<file path="config.mk">
export PLATFORM = ihp-sg13g2
export DESIGN_NAME = dmem_port_arbiter
export DESIGN_NICKNAME = d
export VERILOG_FILES = /design/src/rtl/dmem_port_arbiter.sv
export SDC_FILE = /design/constraint.sdc
export NUM_CORES = 1
export LEC_CHECK = 0
export BUFFER_PORTS_ARGS = -buffer_cell sg13g2_buf_2
export CORE_ASPECT_RATIO = 0.7
export CORE_MARGIN = 20
export CORE_UTILIZATION = 37
export DETAILED_ROUTE_END_ITERATION = 6
export PLACE_DENSITY = 0.76
export SLEW_MARGIN = 20
export SYNTH_ARGS = -nofsm -noshare
export SYNTH_HDL_FRONTEND = slang
export SYNTH_SLANG_ARGS = --single-unit
</file>
<file path="constraint.sdc">
create_clock -name Clk -period 2 [get_ports Clk]
set_input_delay 0.6 -clock Clk [delete_from_list [all_inputs] [get_ports Clk]]
set_output_delay 0.6 -clock Clk [all_outputs]
set_load 0.03 [all_outputs]
</file>
<file path="src/rtl/dmem_port_arbiter.sv">
// ============================================================================
// dmem_port_arbiter: shares the DataMemory port between the CPU MEM stage and
// an auxiliary word requester; CPU-priority with a starvation-forced AUX burst.
// Revision: 1.0
// ============================================================================
`default_nettype none

module dmem_port_arbiter #(
  parameter int         MAX_WAIT  = 4,
  parameter int         AUX_BURST = 2,
  parameter logic [1:0] WORD_CODE = 2'b01
) (
  input  logic        Clk,
  input  logic        Reset,
  input  logic [1:0]  cpu_mem_write,
  input  logic [1:0]  cpu_mem_read,
  input  logic [31:0] cpu_addr,
  input  logic [31:0] cpu_wdata,
  output logic [31:0] cpu_rdata,
  output logic        cpu_stall,
  input  logic        aux_req,
  input  logic        aux_we,
  input  logic [31:0] aux_addr,
  input  logic [31:0] aux_wdata,
  output logic        aux_gnt,
  output logic        aux_rvalid,
  output logic [31:0] aux_rdata,
  output logic [31:0] mem_addr,
  output logic [31:0] mem_wdata,
  output logic [1:0]  mem_write,
  output logic [1:0]  mem_read,
  input  logic [31:0] mem_rdata
);

  localparam logic [7:0] MAX_WAIT_C  = 8'(MAX_WAIT);
  localparam logic [7:0] AUX_BURST_C = 8'(AUX_BURST);
  localparam logic       BURST_EN_C  = (AUX_BURST > 1);

  typedef enum logic [0:0] {
    ST_CPU       = 1'b0,
    ST_AUX_BURST = 1'b1
  } state_e;

  state_e      state_q, state_d;
  logic [7:0]  aux_wait_q, aux_wait_d;
  logic [7:0]  burst_cnt_q, burst_cnt_d;
  logic        aux_rvalid_q, aux_rvalid_d;
  logic [31:0] aux_rdata_q, aux_rdata_d;

  logic        cpu_req;
  logic        wait_hit;
  logic        gnt_raw;

  always_comb begin
    cpu_req     = (|cpu_mem_write) | (|cpu_mem_read);
    wait_hit    = (aux_wait_q == MAX_WAIT_C);
    state_d     = state_q;
    burst_cnt_d = burst_cnt_q;
    gnt_raw     = 1'b0;

    case (state_q)
      ST_CPU: begin
        gnt_raw = aux_req & (~cpu_req | wait_hit);
        if (aux_req & cpu_req & wait_hit & BURST_EN_C) begin
          state_d     = ST_AUX_BURST;
          burst_cnt_d = 8'd1;
        end
      end
      ST_AUX_BURST: begin
        if (aux_req) begin
          gnt_raw     = 1'b1;
          burst_cnt_d = burst_cnt_q + 8'd1;
          if (burst_cnt_q + 8'd1 == AUX_BURST_C) begin
            state_d     = ST_CPU;
            burst_cnt_d = 8'd0;
          end
        end else begin
          state_d     = ST_CPU;
          burst_cnt_d = 8'd0;
        end
      end
      default: begin
        state_d     = ST_CPU;
        burst_cnt_d = 8'd0;
      end
    endcase

    // Reset is used combinationally so the port goes quiet the moment it asserts.
    aux_gnt   = Reset & gnt_raw;
    cpu_stall = cpu_req & aux_gnt;

    if (aux_gnt | ~aux_req) begin
      aux_wait_d = 8'd0;
    end else if (!wait_hit) begin
      aux_wait_d = aux_wait_q + 8'd1;
    end else begin
      aux_wait_d = aux_wait_q;
    end

    if (aux_gnt) begin
      mem_addr  = aux_addr;
      mem_wdata = aux_wdata;
      mem_write = aux_we ? WORD_CODE : 2'b00;
      mem_read  = aux_we ? 2'b00 : WORD_CODE;
    end else begin
      mem_addr  = cpu_addr;
      mem_wdata = cpu_wdata;
      mem_write = Reset ? cpu_mem_write : 2'b00;
      mem_read  = Reset ? cpu_mem_read  : 2'b00;
    end

    cpu_rdata    = mem_rdata;
    aux_rvalid_d = aux_gnt & ~aux_we;
    aux_rdata_d  = (aux_gnt & ~aux_we) ? mem_rdata : aux_rdata_q;
    aux_rvalid   = aux_rvalid_q;
    aux_rdata    = aux_rdata_q;
  end

  always_ff @(posedge Clk or negedge Reset) begin
    if (!Reset) begin
      state_q      <= ST_CPU;
      aux_wait_q   <= 8'd0;
      burst_cnt_q  <= 8'd0;
      aux_rvalid_q <= 1'b0;
      aux_rdata_q  <= 32'd0;
    end else begin
      state_q      <= state_d;
      aux_wait_q   <= aux_wait_d;
      burst_cnt_q  <= burst_cnt_d;
      aux_rvalid_q <= aux_rvalid_d;
      aux_rdata_q  <= aux_rdata_d;
    end
  end

endmodule

`default_nettype wire

</file>
Yosys cells after proc, flatten, opt, wreduce, memory -nomap -nowiden

Index checks and enable logic that the tools add are counted.
W data, S select, Z words.

Register bits: 50
Input bits: 168

Bitwise operators: 13
$add $sub $neg: 2
Mux-type cells: 20
Reduce and logical (&&, ||, !) cells: 2
Equality and inequality tests: 4

Operator list:

| cell                  | count |
|---|---|
| $mux W32              | 2 |
| $mux W8               | 5 |
| $add A8 B1 Y8 const B | 2 |
| $pmux W8 S2           | 1 |
| $eq A8 B2 Y1 const B  | 1 |
| $eq A8 B3 Y1 const B  | 1 |
| $mux W2               | 4 |
| $and A1 B1 Y1         | 6 |
| $mux W1               | 6 |
| $not A1 Y1            | 4 |
| $pmux W1 S2           | 2 |
| $reduce_or A2 Y1      | 2 |
| $or A1 B1 Y1          | 3 |
| $ne A2 B1 Y1 const B  | 1 |
| $ne A2 B2 Y1 const B  | 1 |

Logic depth before layout (Yosys ltp)

Gate-level depths: netlist of run 1.

Depth in word-level cells: 9
Gate-level depth with buffers: 7
Depth with buffers taken out: 5

Least setup slack after synthesis of run 1

Ideal clock, no wire load.

Kind: input to output
Start point: input cpu_mem_read[0]
End point: output mem_addr[0]
Cell stages on the path: 7
Data arrival time: 1.533 ns
Slack: -0.133 ns
Buffers on the path: 2
Required time: 1.400 ns
Cells stage by stage: nor4_2 -> nor2_2 -> a21o_2 -> inv_4 -> buf_16 -> buf_16 -> mux2_1

Cells in the longest elaborated chain, start to end: 8

Ends and longest elaborated chain:

| what             | line | source |
|---|---|---|
| start, declared  | 16   | `input logic [1:0] cpu_mem_read,` |
| $reduce_or A2 Y1 | 55   | `cpu_req = (\|cpu_mem_write) \| (\|cpu_mem_read);` |
| $or A1 B1 Y1     | 55   |  |
| $not A1 Y1       | 63   | `gnt_raw = aux_req & (~cpu_req \| wait_hit);` |
| $or A1 B1 Y1     | 63   |  |
| $and A1 B1 Y1    | 63   |  |
| $pmux W1 S2      | 61   | `case (state_q)` |
| $and A1 B1 Y1    | 89   | `aux_gnt = Reset & gnt_raw;` |
| $mux W32         | 100  | `if (aux_gnt) begin` |
| end, declared    | 28   | `output logic [31:0] mem_addr,` |

Every way passes these cells.

Worst setup path after layout of run 1

Start point: input cpu_mem_write[0]
End point: output mem_wdata[0]

Cells in the longest elaborated chain, start to end: 8

Ends and longest elaborated chain:

| what             | line | source |
|---|---|---|
| start, declared  | 15   | `input logic [1:0] cpu_mem_write,` |
| $reduce_or A2 Y1 | 55   |  |
| $or A1 B1 Y1     | 55   |  |
| $not A1 Y1       | 63   |  |
| $or A1 B1 Y1     | 63   |  |
| $and A1 B1 Y1    | 63   |  |
| $pmux W1 S2      | 61   |  |
| $and A1 B1 Y1    | 89   |  |
| $mux W32         | 100  |  |
| end, declared    | 29   | `output logic [31:0] mem_wdata,` |

Every way passes these cells.

==> results of run 1 <==
[cell type report]
cell class,instances,area share
repair buffers,353,0.440
multi-input cells,184,0.279
flip-flops and latches,50,0.249
clock buffers,9,0.0215
inverters,11,0.00736
clock inverters,6,0.00331
[cell usage in the layout (no fill, tap or decap), drive strengths merged]
cell / instances
mux2: 96
and4: 2
nand2: 12
nor3: 10
a21oi: 7
dfrbpq: 50
nor4: 4
inv: 17
buf: 362
xor2: 5
or2: 1
a22oi: 3
xnor2: 3
o21ai: 8
nand4: 6
and2: 4
nor2b: 2
and3: 2
nand3: 5
nand3b: 1
nor2: 10
a21o: 3
[power by group through the flow]
stage          clock, mW  sequential [mW]  combinational, mW
6_report           0.590             1.80               1.19
5_1_grt            0.639             1.82               1.25
4_1_cts            0.604             1.80               1.15
3_5_place_dp           0             1.81               1.07
3_3_place_gp           0             1.80               1.06
2_1_floorplan          0             2.01              0.400
[metal layers]
layer,part of all wire,global-route usage
Metal2,0.57,0.268
Metal3,0.39,0.153
Metal4,0.037,0.00339
Metal5,0.00057,0
[cells by family (layout without fill, tap and decap cells)]
family                 count (synthesis)  count (layout)  share of synthesized area
buffers and inverters                 55             379                      0.118
XOR/XNOR                               8               8                     0.0202
AO/OA/AOI/OAI                         21              21                     0.0362
multiplexers                          96              96                      0.303
flip-flops                            50              50                      0.425
AND/OR/NAND/NOR                       59              59                     0.0974
[worst max-delay path, cell delays in order]
cell and delay (ns):
buf_16 0.06, nor4_2 0.20, nor2_2 0.07, a21o_2 0.17
inv_8 0.06, buf_16 0.09, buf_1 0.08, mux2_2 0.19
buf_4 0.10
[repair_timing]
item | in CTS | in global routing
pin swaps | 4 | 2
setup endpoints to repair | 70 | 77
setup buffers | 3 | 8
resized for setup | 96 | 38
cloned | 0 | 0
[registers in the layout, indices dropped and copies added, names as in the netlist]
register,flops
aux_rdata,32
aux_wait_q,8
burst_cnt_q,8
aux_rvalid,1
state_q,1
[final timing paths]
kind,start,to,slack (ns),cells past startpoint
hold reg to reg,aux_rdata[16],aux_rdata[16],0.32,1
hold / removal,aux_rdata[16],aux_rdata[16],0.32,1
max in group asynchronous,Reset,aux_rdata[28],0.28,6
setup reg to reg,aux_wait_q[4],aux_rdata[27],0.33,7
setup / recovery,cpu_mem_write[0],mem_wdata[0],-0.22,9
min in group asynchronous,Reset,aux_rdata[15],1.00,3
[stage by stage]
step                      cells  utilization  setup TNS, ns  power (mW)  area (µm²)
final                       613        0.674         -12.27        3.58        9860
after global routing        613        0.674         -14.95        3.71        9860
after CTS                   606        0.646         -12.64        3.55        9440
after detailed placement    589        0.581         -16.58        2.88        8500
after global placement      589        0.581         -13.59        2.86        8500
after floorplan             289            -          -6.93        2.41        5870
==> results.toml, run 1 <==
[pwr]
peakVddDrop_v = 0.00728
seq_power_share = 0.503
switchingPower_mw = 0.963
pwr-share-comb = 0.333
leakage_nw = 411
internal_power_mw = 2.62
power_per_cell_area_mw_per_mm2 = 364
p_sw_frac = 0.269
clkPwrFrac = 0.165

[die]
tapCellCount = 0
rows = 26
die_x_um = 189
fp.coreArea_mm2 = 0.0146
ios = 303
initial_core_util = 0.394
die-area_mm2 = 0.0273
die_height_um = 144

[synth]
synth_top_area_frac = 0.425
ys.flop_type = "dfrbpq_1"
synth_top_cell_by_area = "dfrbpq_1"
yosysMostFrequentCell = "mux2_1"
yosysWarningCount = 1
synth.yosys.seq_area_share = 0.425
ys_types = 29
synth_commonest_cells = "mux2_1 (96), dfrbpq_1 (50), buf_1 (33)"
netlist_area_mm2 = 0.00576
synth.net_count = 457
synth-seq-cells = 50
postSynthCellCount = 289
ys_top_cells_by_area = "dfrbpq_1 (43%), mux2_1 (30%), buf_16 (4.7%)"
syn_avg_cell_area_um2 = 19.9

[sta]
finalSetupViolCount = 70
finalCritPeriodShare = 1.11
grt_setup_unrepaired = "true"
worst_pin_slew_ns = 0.373
hold_violations = 0
drv_slew = 0
hold_ws_ns = 0.315
max_slew_margin = 0.851
finClkSkew_ns = 0.00164
fin_ws_ns = -0.223
min_period_ns = 2.22
max_freq_mhz = 450
drv_fanout = 0

[worst_setup_path]
worstPathArrival_ns = 1.62
endpoint_kind = "output pin"
worstSetupPathType = "in -> out"
crit_path_max_fanout = 8
cp-start-kind = "input pin"
crit_required_ns = 1.40

[clock_network]
numCtsBuffers = 9
clkTransAtPathRegs_ns = 0.03
clock_path_buffers = 2
cts_sinks = 50
ctsHoldBuffers = 0
h-tree-depth = 3
cts_tree = "built"
insertion_delay_ns = 0.17
root_buffer = "buf_8"

[placement]
gp_congestion = 0.699
io_buffers = 302
dpl.hpwl_um = 18000
place_ws_ns = -0.266

[outcome]
outcome = "finished with violations"
violations = "setup timing"

[route]
firstDrtPassIters = 4
routed_wl_um = 22800
dr_wl_metal4_um = 838
vias = 3406
drc = 0
wl_metal2_um = 13000
wire_per_inst_um = 37.3
wl_metal3_um = 8950
ant_nets = 0
via_per_inst = 5.56
drt_iter0_drc = 201

[worst_hold_path]
holdCritPathClass = "reg -> reg"

[finish]
drive_gt1_frac = 0.654
nets = 777
n_antenna_cell = 0
regArea_mm2 = 0.00245
multi_input_area_mm2 = 0.00275
fill_cells = 673
area.growth.synth_to_final_pct = 71.2

[global_routing]
gr-total-overflow = 0
grt_usage = 0.103
grt_pass1_vias = 3571
grt_pass1_wl_um = 30500
grt_max_degree = 9
antenna_found_initial = 0

[run]
maxCapViolCount = 0
(Power assumes the default switching activity.)
==> run 2: changes to the inputs <==
CELL_PAD_IN_SITES_DETAIL_PLACEMENT = 2   (was default)
CELL_PAD_IN_SITES_GLOBAL_PLACEMENT = 2   (was default)
CORE_UTILIZATION = 21   (was 37)
PLACE_DENSITY = 0.75   (was 0.76)
==> results.toml, run 2 (synthesis gave the netlist of run 1 again) <==
[outcome]
outcome = "finished with violations"
violations = "setup timing"

[pwr]
power_per_cell_area_mw_per_mm2 = 368
leakage_nw = 1110
finalPower_mw = 3.60
peakVddDrop_v = 0.00471

[route]
routed_wl_um = 25000
drc = 0
drt_iter0_drc = 105
firstDrtPassIters = 4
vias = 3306
wire_per_inst_um = 41.1
ant_nets = 0
via_per_inst = 5.43

[finish]
mostFrequentLayoutCells = "buf_2 (241), mux2_2 (64), buf_8 (51)"
drive_gt1_frac = 0.654
largest_reg_flops = 32
layout_commonest_cell = "buf_2"
stdcell_count = 609
fill_cells = 1744
area.growth.synth_to_final_pct = 69.8
nets = 773
n_antenna_cell = 0

[worst_setup_path]
r2r_end = "aux_rdata[25]"
ff2ff_path_depth = 7
r2r_slack_ns = 0.33
endpoint_kind = "output pin"
path_delay_family = "buffers and inverters"
crit_required_ns = 1.40
cp-start-kind = "input pin"
worst-path-buf-inv = 5
worstPathArrival_ns = 1.58
cpMaxStageDelayCell = "mux2_2"
crit_start = "cpu_mem_write[0]"
path_depth = 9
r2r_start = "aux_wait_q[4]"
path_cells = "buf_16, nor4_2, nor2_2, a21o_2, inv_8, buf_16, buf_16, mux2_2, buf_8"
critPathMaxStageDelay_ns = 0.19
path_common_cell = "buf_16"
worstSetupPathType = "in -> out"
crit_path_max_fanout = 8
critPathCapture = "mem_wdata[13]"

[sta]
finalCritPeriodShare = 1.09
max_slew_margin = 0.907
finalSetupViolCount = 64
hold_violations = 0
finClkSkew_ns = 0.00143
drv_slew = 0
fin_ws_ns = -0.177
max_freq_mhz = 459
grt_setup_unrepaired = "true"
worst_pin_slew_ns = 0.234
drv_fanout = 0
hold_ws_ns = 0.316
min_period_ns = 2.18

[clock_network]
numCtsBuffers = 9
cts_sinks = 50
insertion_delay_ns = 0.17
clock_path_buffers = 2
cts_tree = "built"
ctsHoldBuffers = 0
h-tree-depth = 3
clkTransAtPathRegs_ns = 0.03
root_buffer = "buf_8"

[placement]
place_ws_ns = -0.243
placedCellCount = 591
gp_congestion = 0.692
io_buffers = 302
dpl.hpwl_um = 21000

[global_routing]
grt_max_degree = 9
grt_pass1_wl_um = 33800
gr-total-overflow = 0
antenna_found_initial = 0
grt_pass1_vias = 3813
grt_usage = 0.0737

[run]
maxCapViolCount = 0

[die]
die-area_mm2 = 0.0425
die_x_um = 238
initial_core_util = 0.221
fp.coreArea_mm2 = 0.0261
rows = 35
ios = 303
tapCellCount = 0
die_height_um = 179

[worst_hold_path]
holdCritPathClass = "reg -> reg"
-- run 2: cell types whose count changed in the layout (fill, tap and decap cells not counted), sizes merged --
| cell | change |
|---|---|
| buf | -4 |
-- run 2: final cells by class --
type	count	area (µm²)	area share
flip-flops and latches	50	2450	0.251
multi-input cells	184	2740	0.281
repair buffers	349	4260	0.436
inverters	11	72.6	0.00743
clock buffers	9	212	0.0217
clock inverters	6	32.7	0.00334
-- run 2: stage by stage --
step           area (µm²)  setup TNS, ns   util
2_1_floorplan        5870          -6.93      -
3_3_place_gp         8490         -11.85  0.325
3_5_place_dp         8490         -12.79  0.325
4_1_cts              9490          -8.76  0.364
5_1_grt              9770         -12.11  0.374
6_report             9770          -9.06  0.374
-- run 2: where the power goes --
group          internal [mW]  total [mW]  switching [mW]
combinational          0.576        1.20           0.624
clock                  0.340       0.595           0.254
sequential              1.70        1.80          0.0999
-- run 2: worst min-delay path by stage --
| stage | start | endpoint | slack (ns) | cells after the start |
|---|---|---|---|---|
| after CTS | aux_rdata[22] | aux_rdata[22] | 0.32 | 1 |
| final | aux_rdata[22] | aux_rdata[22] | 0.32 | 1 |
| after global placement | aux_rdata[15] | aux_rdata[15] | 0.31 | 1 |
| after global routing | aux_rdata[31] | aux_rdata[31] | 0.33 | 1 |
| after detailed placement | aux_rdata[31] | aux_rdata[31] | 0.31 | 1 |
| after floorplan | burst_cnt_q[7] | burst_cnt_q[7] | 0.30 | 2 |
-- run 2: what timing repair did --
action / CTS / global route
resized for setup: 101 / 25
setup endpoints to repair: 66 / 71
setup buffers: 0 / 5
pin swaps: 2 / 1
-- run 2: worst reg2reg max path, stage delays in order, from the launching register on --
cell and delay, ns:
dfrbpq_1 0.22, nor4_2 0.20, nand3_1 0.17, a21oi_1 0.17, buf_2 0.19, buf_2 0.17, buf_1 0.22, mux2_1 0.21
-- run 2: layer usage --
layer,GRT usage,up-vias,routed length (µm)
Metal1,-,1678,-
Metal2,0.196,1604,15000
Metal3,0.109,24,9870
Metal4,0.000950,0,188
Metal5,0,-,0
==> run 3: changes to the inputs <==
CORE_UTILIZATION = 25   (was 21)
MAX_ROUTING_LAYER = Metal4   (was default)
PLACE_DENSITY = 0.84   (was 0.75)
clock period = 2.8 ns   (was 2 ns; I/O delays follow)
==> results.toml, run 3 (synthesis gave the netlist of run 1 again) <==
[outcome]
outcome = "finished, final reports clean"

[sta]
max_slew_margin = 0.844
hold_ws_ns = 0.317
finalSetupViolCount = 0
worst_pin_slew_ns = 0.391
drv_slew = 0
finClkSkew_ns = 0.00601
drv_fanout = 0
min_period_ns = 2.70
max_freq_mhz = 370
finalCritPeriodShare = 0.966
setup_tns_ns = 0
grt_setup_unrepaired = "false"
hold_violations = 0

[pwr]
leakage_nw = 884
peakVddDrop_v = 0.00343
finalPower_mw = 2.47
power_per_cell_area_mw_per_mm2 = 288

[finish]
n_antenna_cell = 0
stdcell_count = 596
nets = 760
largest_reg_flops = 32
final_area_mm2 = 0.00859
mostFrequentLayoutCells = "buf_2 (307), mux2_1 (96), dfrbpq_1 (50)"
drive_gt1_frac = 0.555
area.growth.synth_to_final_pct = 49.2
fill_cells = 1478
layout_commonest_cell = "buf_2"

[route]
ant_nets = 0
dr_wl_metal4_um = 219
wire_per_inst_um = 39.5
firstDrtPassIters = 4
via_per_inst = 5.35
drt_iter0_drc = 99
wl_metal2_um = 12800
wl_metal3_um = 10500
vias = 3186
drc = 0
routed_wl_um = 23500

[global_routing]
grt_pass1_wl_um = 32500
antenna_found_initial = 0
grt_max_degree = 9
grt_usage = 0.112
gr-total-overflow = 0
grt_pass1_vias = 3732

[worst_setup_path]
worst-path-buf-inv = 5
path_cells = "buf_2, nor4_2, nor2_2, a21o_2, inv_4, buf_2, buf_8, mux2_1, buf_2"
critPathMaxStageDelay_ns = 0.20
path_common_cell = "buf_2"
crit_required_ns = 1.96
path_delay_family = "buffers and inverters"
endpoint_kind = "output pin"
cp-start-kind = "input pin"
crit_path_max_fanout = 8
cpMaxStageDelayCell = "nor4_2"
worstPathArrival_ns = 1.86
worstSetupPathType = "in -> out"

[die]
die_x_um = 221
die-area_mm2 = 0.0370
fp.coreArea_mm2 = 0.0219
rows = 32
die_height_um = 167
tapCellCount = 0
ios = 303
initial_core_util = 0.263

[placement]
placedCellCount = 581
dpl.hpwl_um = 21000
placed_area_mm2 = 0.00834
gp_congestion = 0.920
io_buffers = 302

[run]
maxCapViolCount = 0

[clock_network]
cts_tree = "built"
h-tree-depth = 3
numCtsBuffers = 9
cts_sinks = 50
root_buffer = "buf_8"
clkTransAtPathRegs_ns = 0.03
clock_path_buffers = 2
insertion_delay_ns = 0.17
postCtsSetupBuffers = 0

[worst_hold_path]
holdCritPathClass = "reg -> reg"
[run 3: per-stage QoR]
stage | setup slack [ns] | util
floorplan | 0.187 | -
global placement | 0.0634 | 0.381
detailed placement | 0.0594 | 0.381
CTS | 0.0582 | 0.392
global route | 0.00361 | 0.392
finish | 0.0959 | 0.392
[run 3: final timing paths]
| path | from | to | slack (ns) | cells past startpoint |
|---|---|---|---|---|
| min in group asynchronous | Reset | aux_wait_q[3] | 1.06 | 2 |
| worst min register to register | aux_rdata[11] | aux_rdata[11] | 0.32 | 1 |
| max in group asynchronous | Reset | aux_rdata[15] | 0.94 | 5 |
| worst max register to register | aux_wait_q[4] | aux_rdata[15] | 0.95 | 7 |
| worst max-delay path | cpu_mem_read[1] | mem_addr[27] | 0.1 | 9 |
| worst min-delay path | aux_rdata[11] | aux_rdata[11] | 0.32 | 1 |
[run 3: worst register-to-register path: stages (launching register included)]
cell and delay, ns:
dfrbpq_1 0.22, nor4_2 0.19, nand3_1 0.17, a21oi_1 0.28, buf_1 0.24, buf_1 0.18, buf_1 0.24, mux2_1 0.22
[run 3: metal layers]
layer   vias to the layer above  share of wire  GRT usage
Metal1                     1642              -          -
Metal2                     1528           0.54      0.194
Metal3                       16           0.45      0.133
Metal4                        0         0.0093    0.00213
Metal5                        -              0          -
[run 3: layout make-up]
cell class              count  area [µm²]  area share
clock buffers               9         212      0.0247
repair buffers            336        3200       0.373
inverters                  11        65.3     0.00760
clock inverters             6        32.7     0.00380
flip-flops and latches     50        2450       0.285
multi-input cells         184        2630       0.306
[run 3: report_power, final]
| part | internal (mW) | total [mW] | switching [mW] |
|---|---|---|---|
| combinational | 0.328 | 0.759 | 0.430 |
| clock | 0.243 | 0.425 | 0.181 |
| sequential | 1.22 | 1.29 | 0.0717 |
[run 3: timing repair]
action / in CTS / in global routing
resized for setup: 0 / 1
endpoints found under the setup margin: 0 / 1
hold buffers: 0 / 0
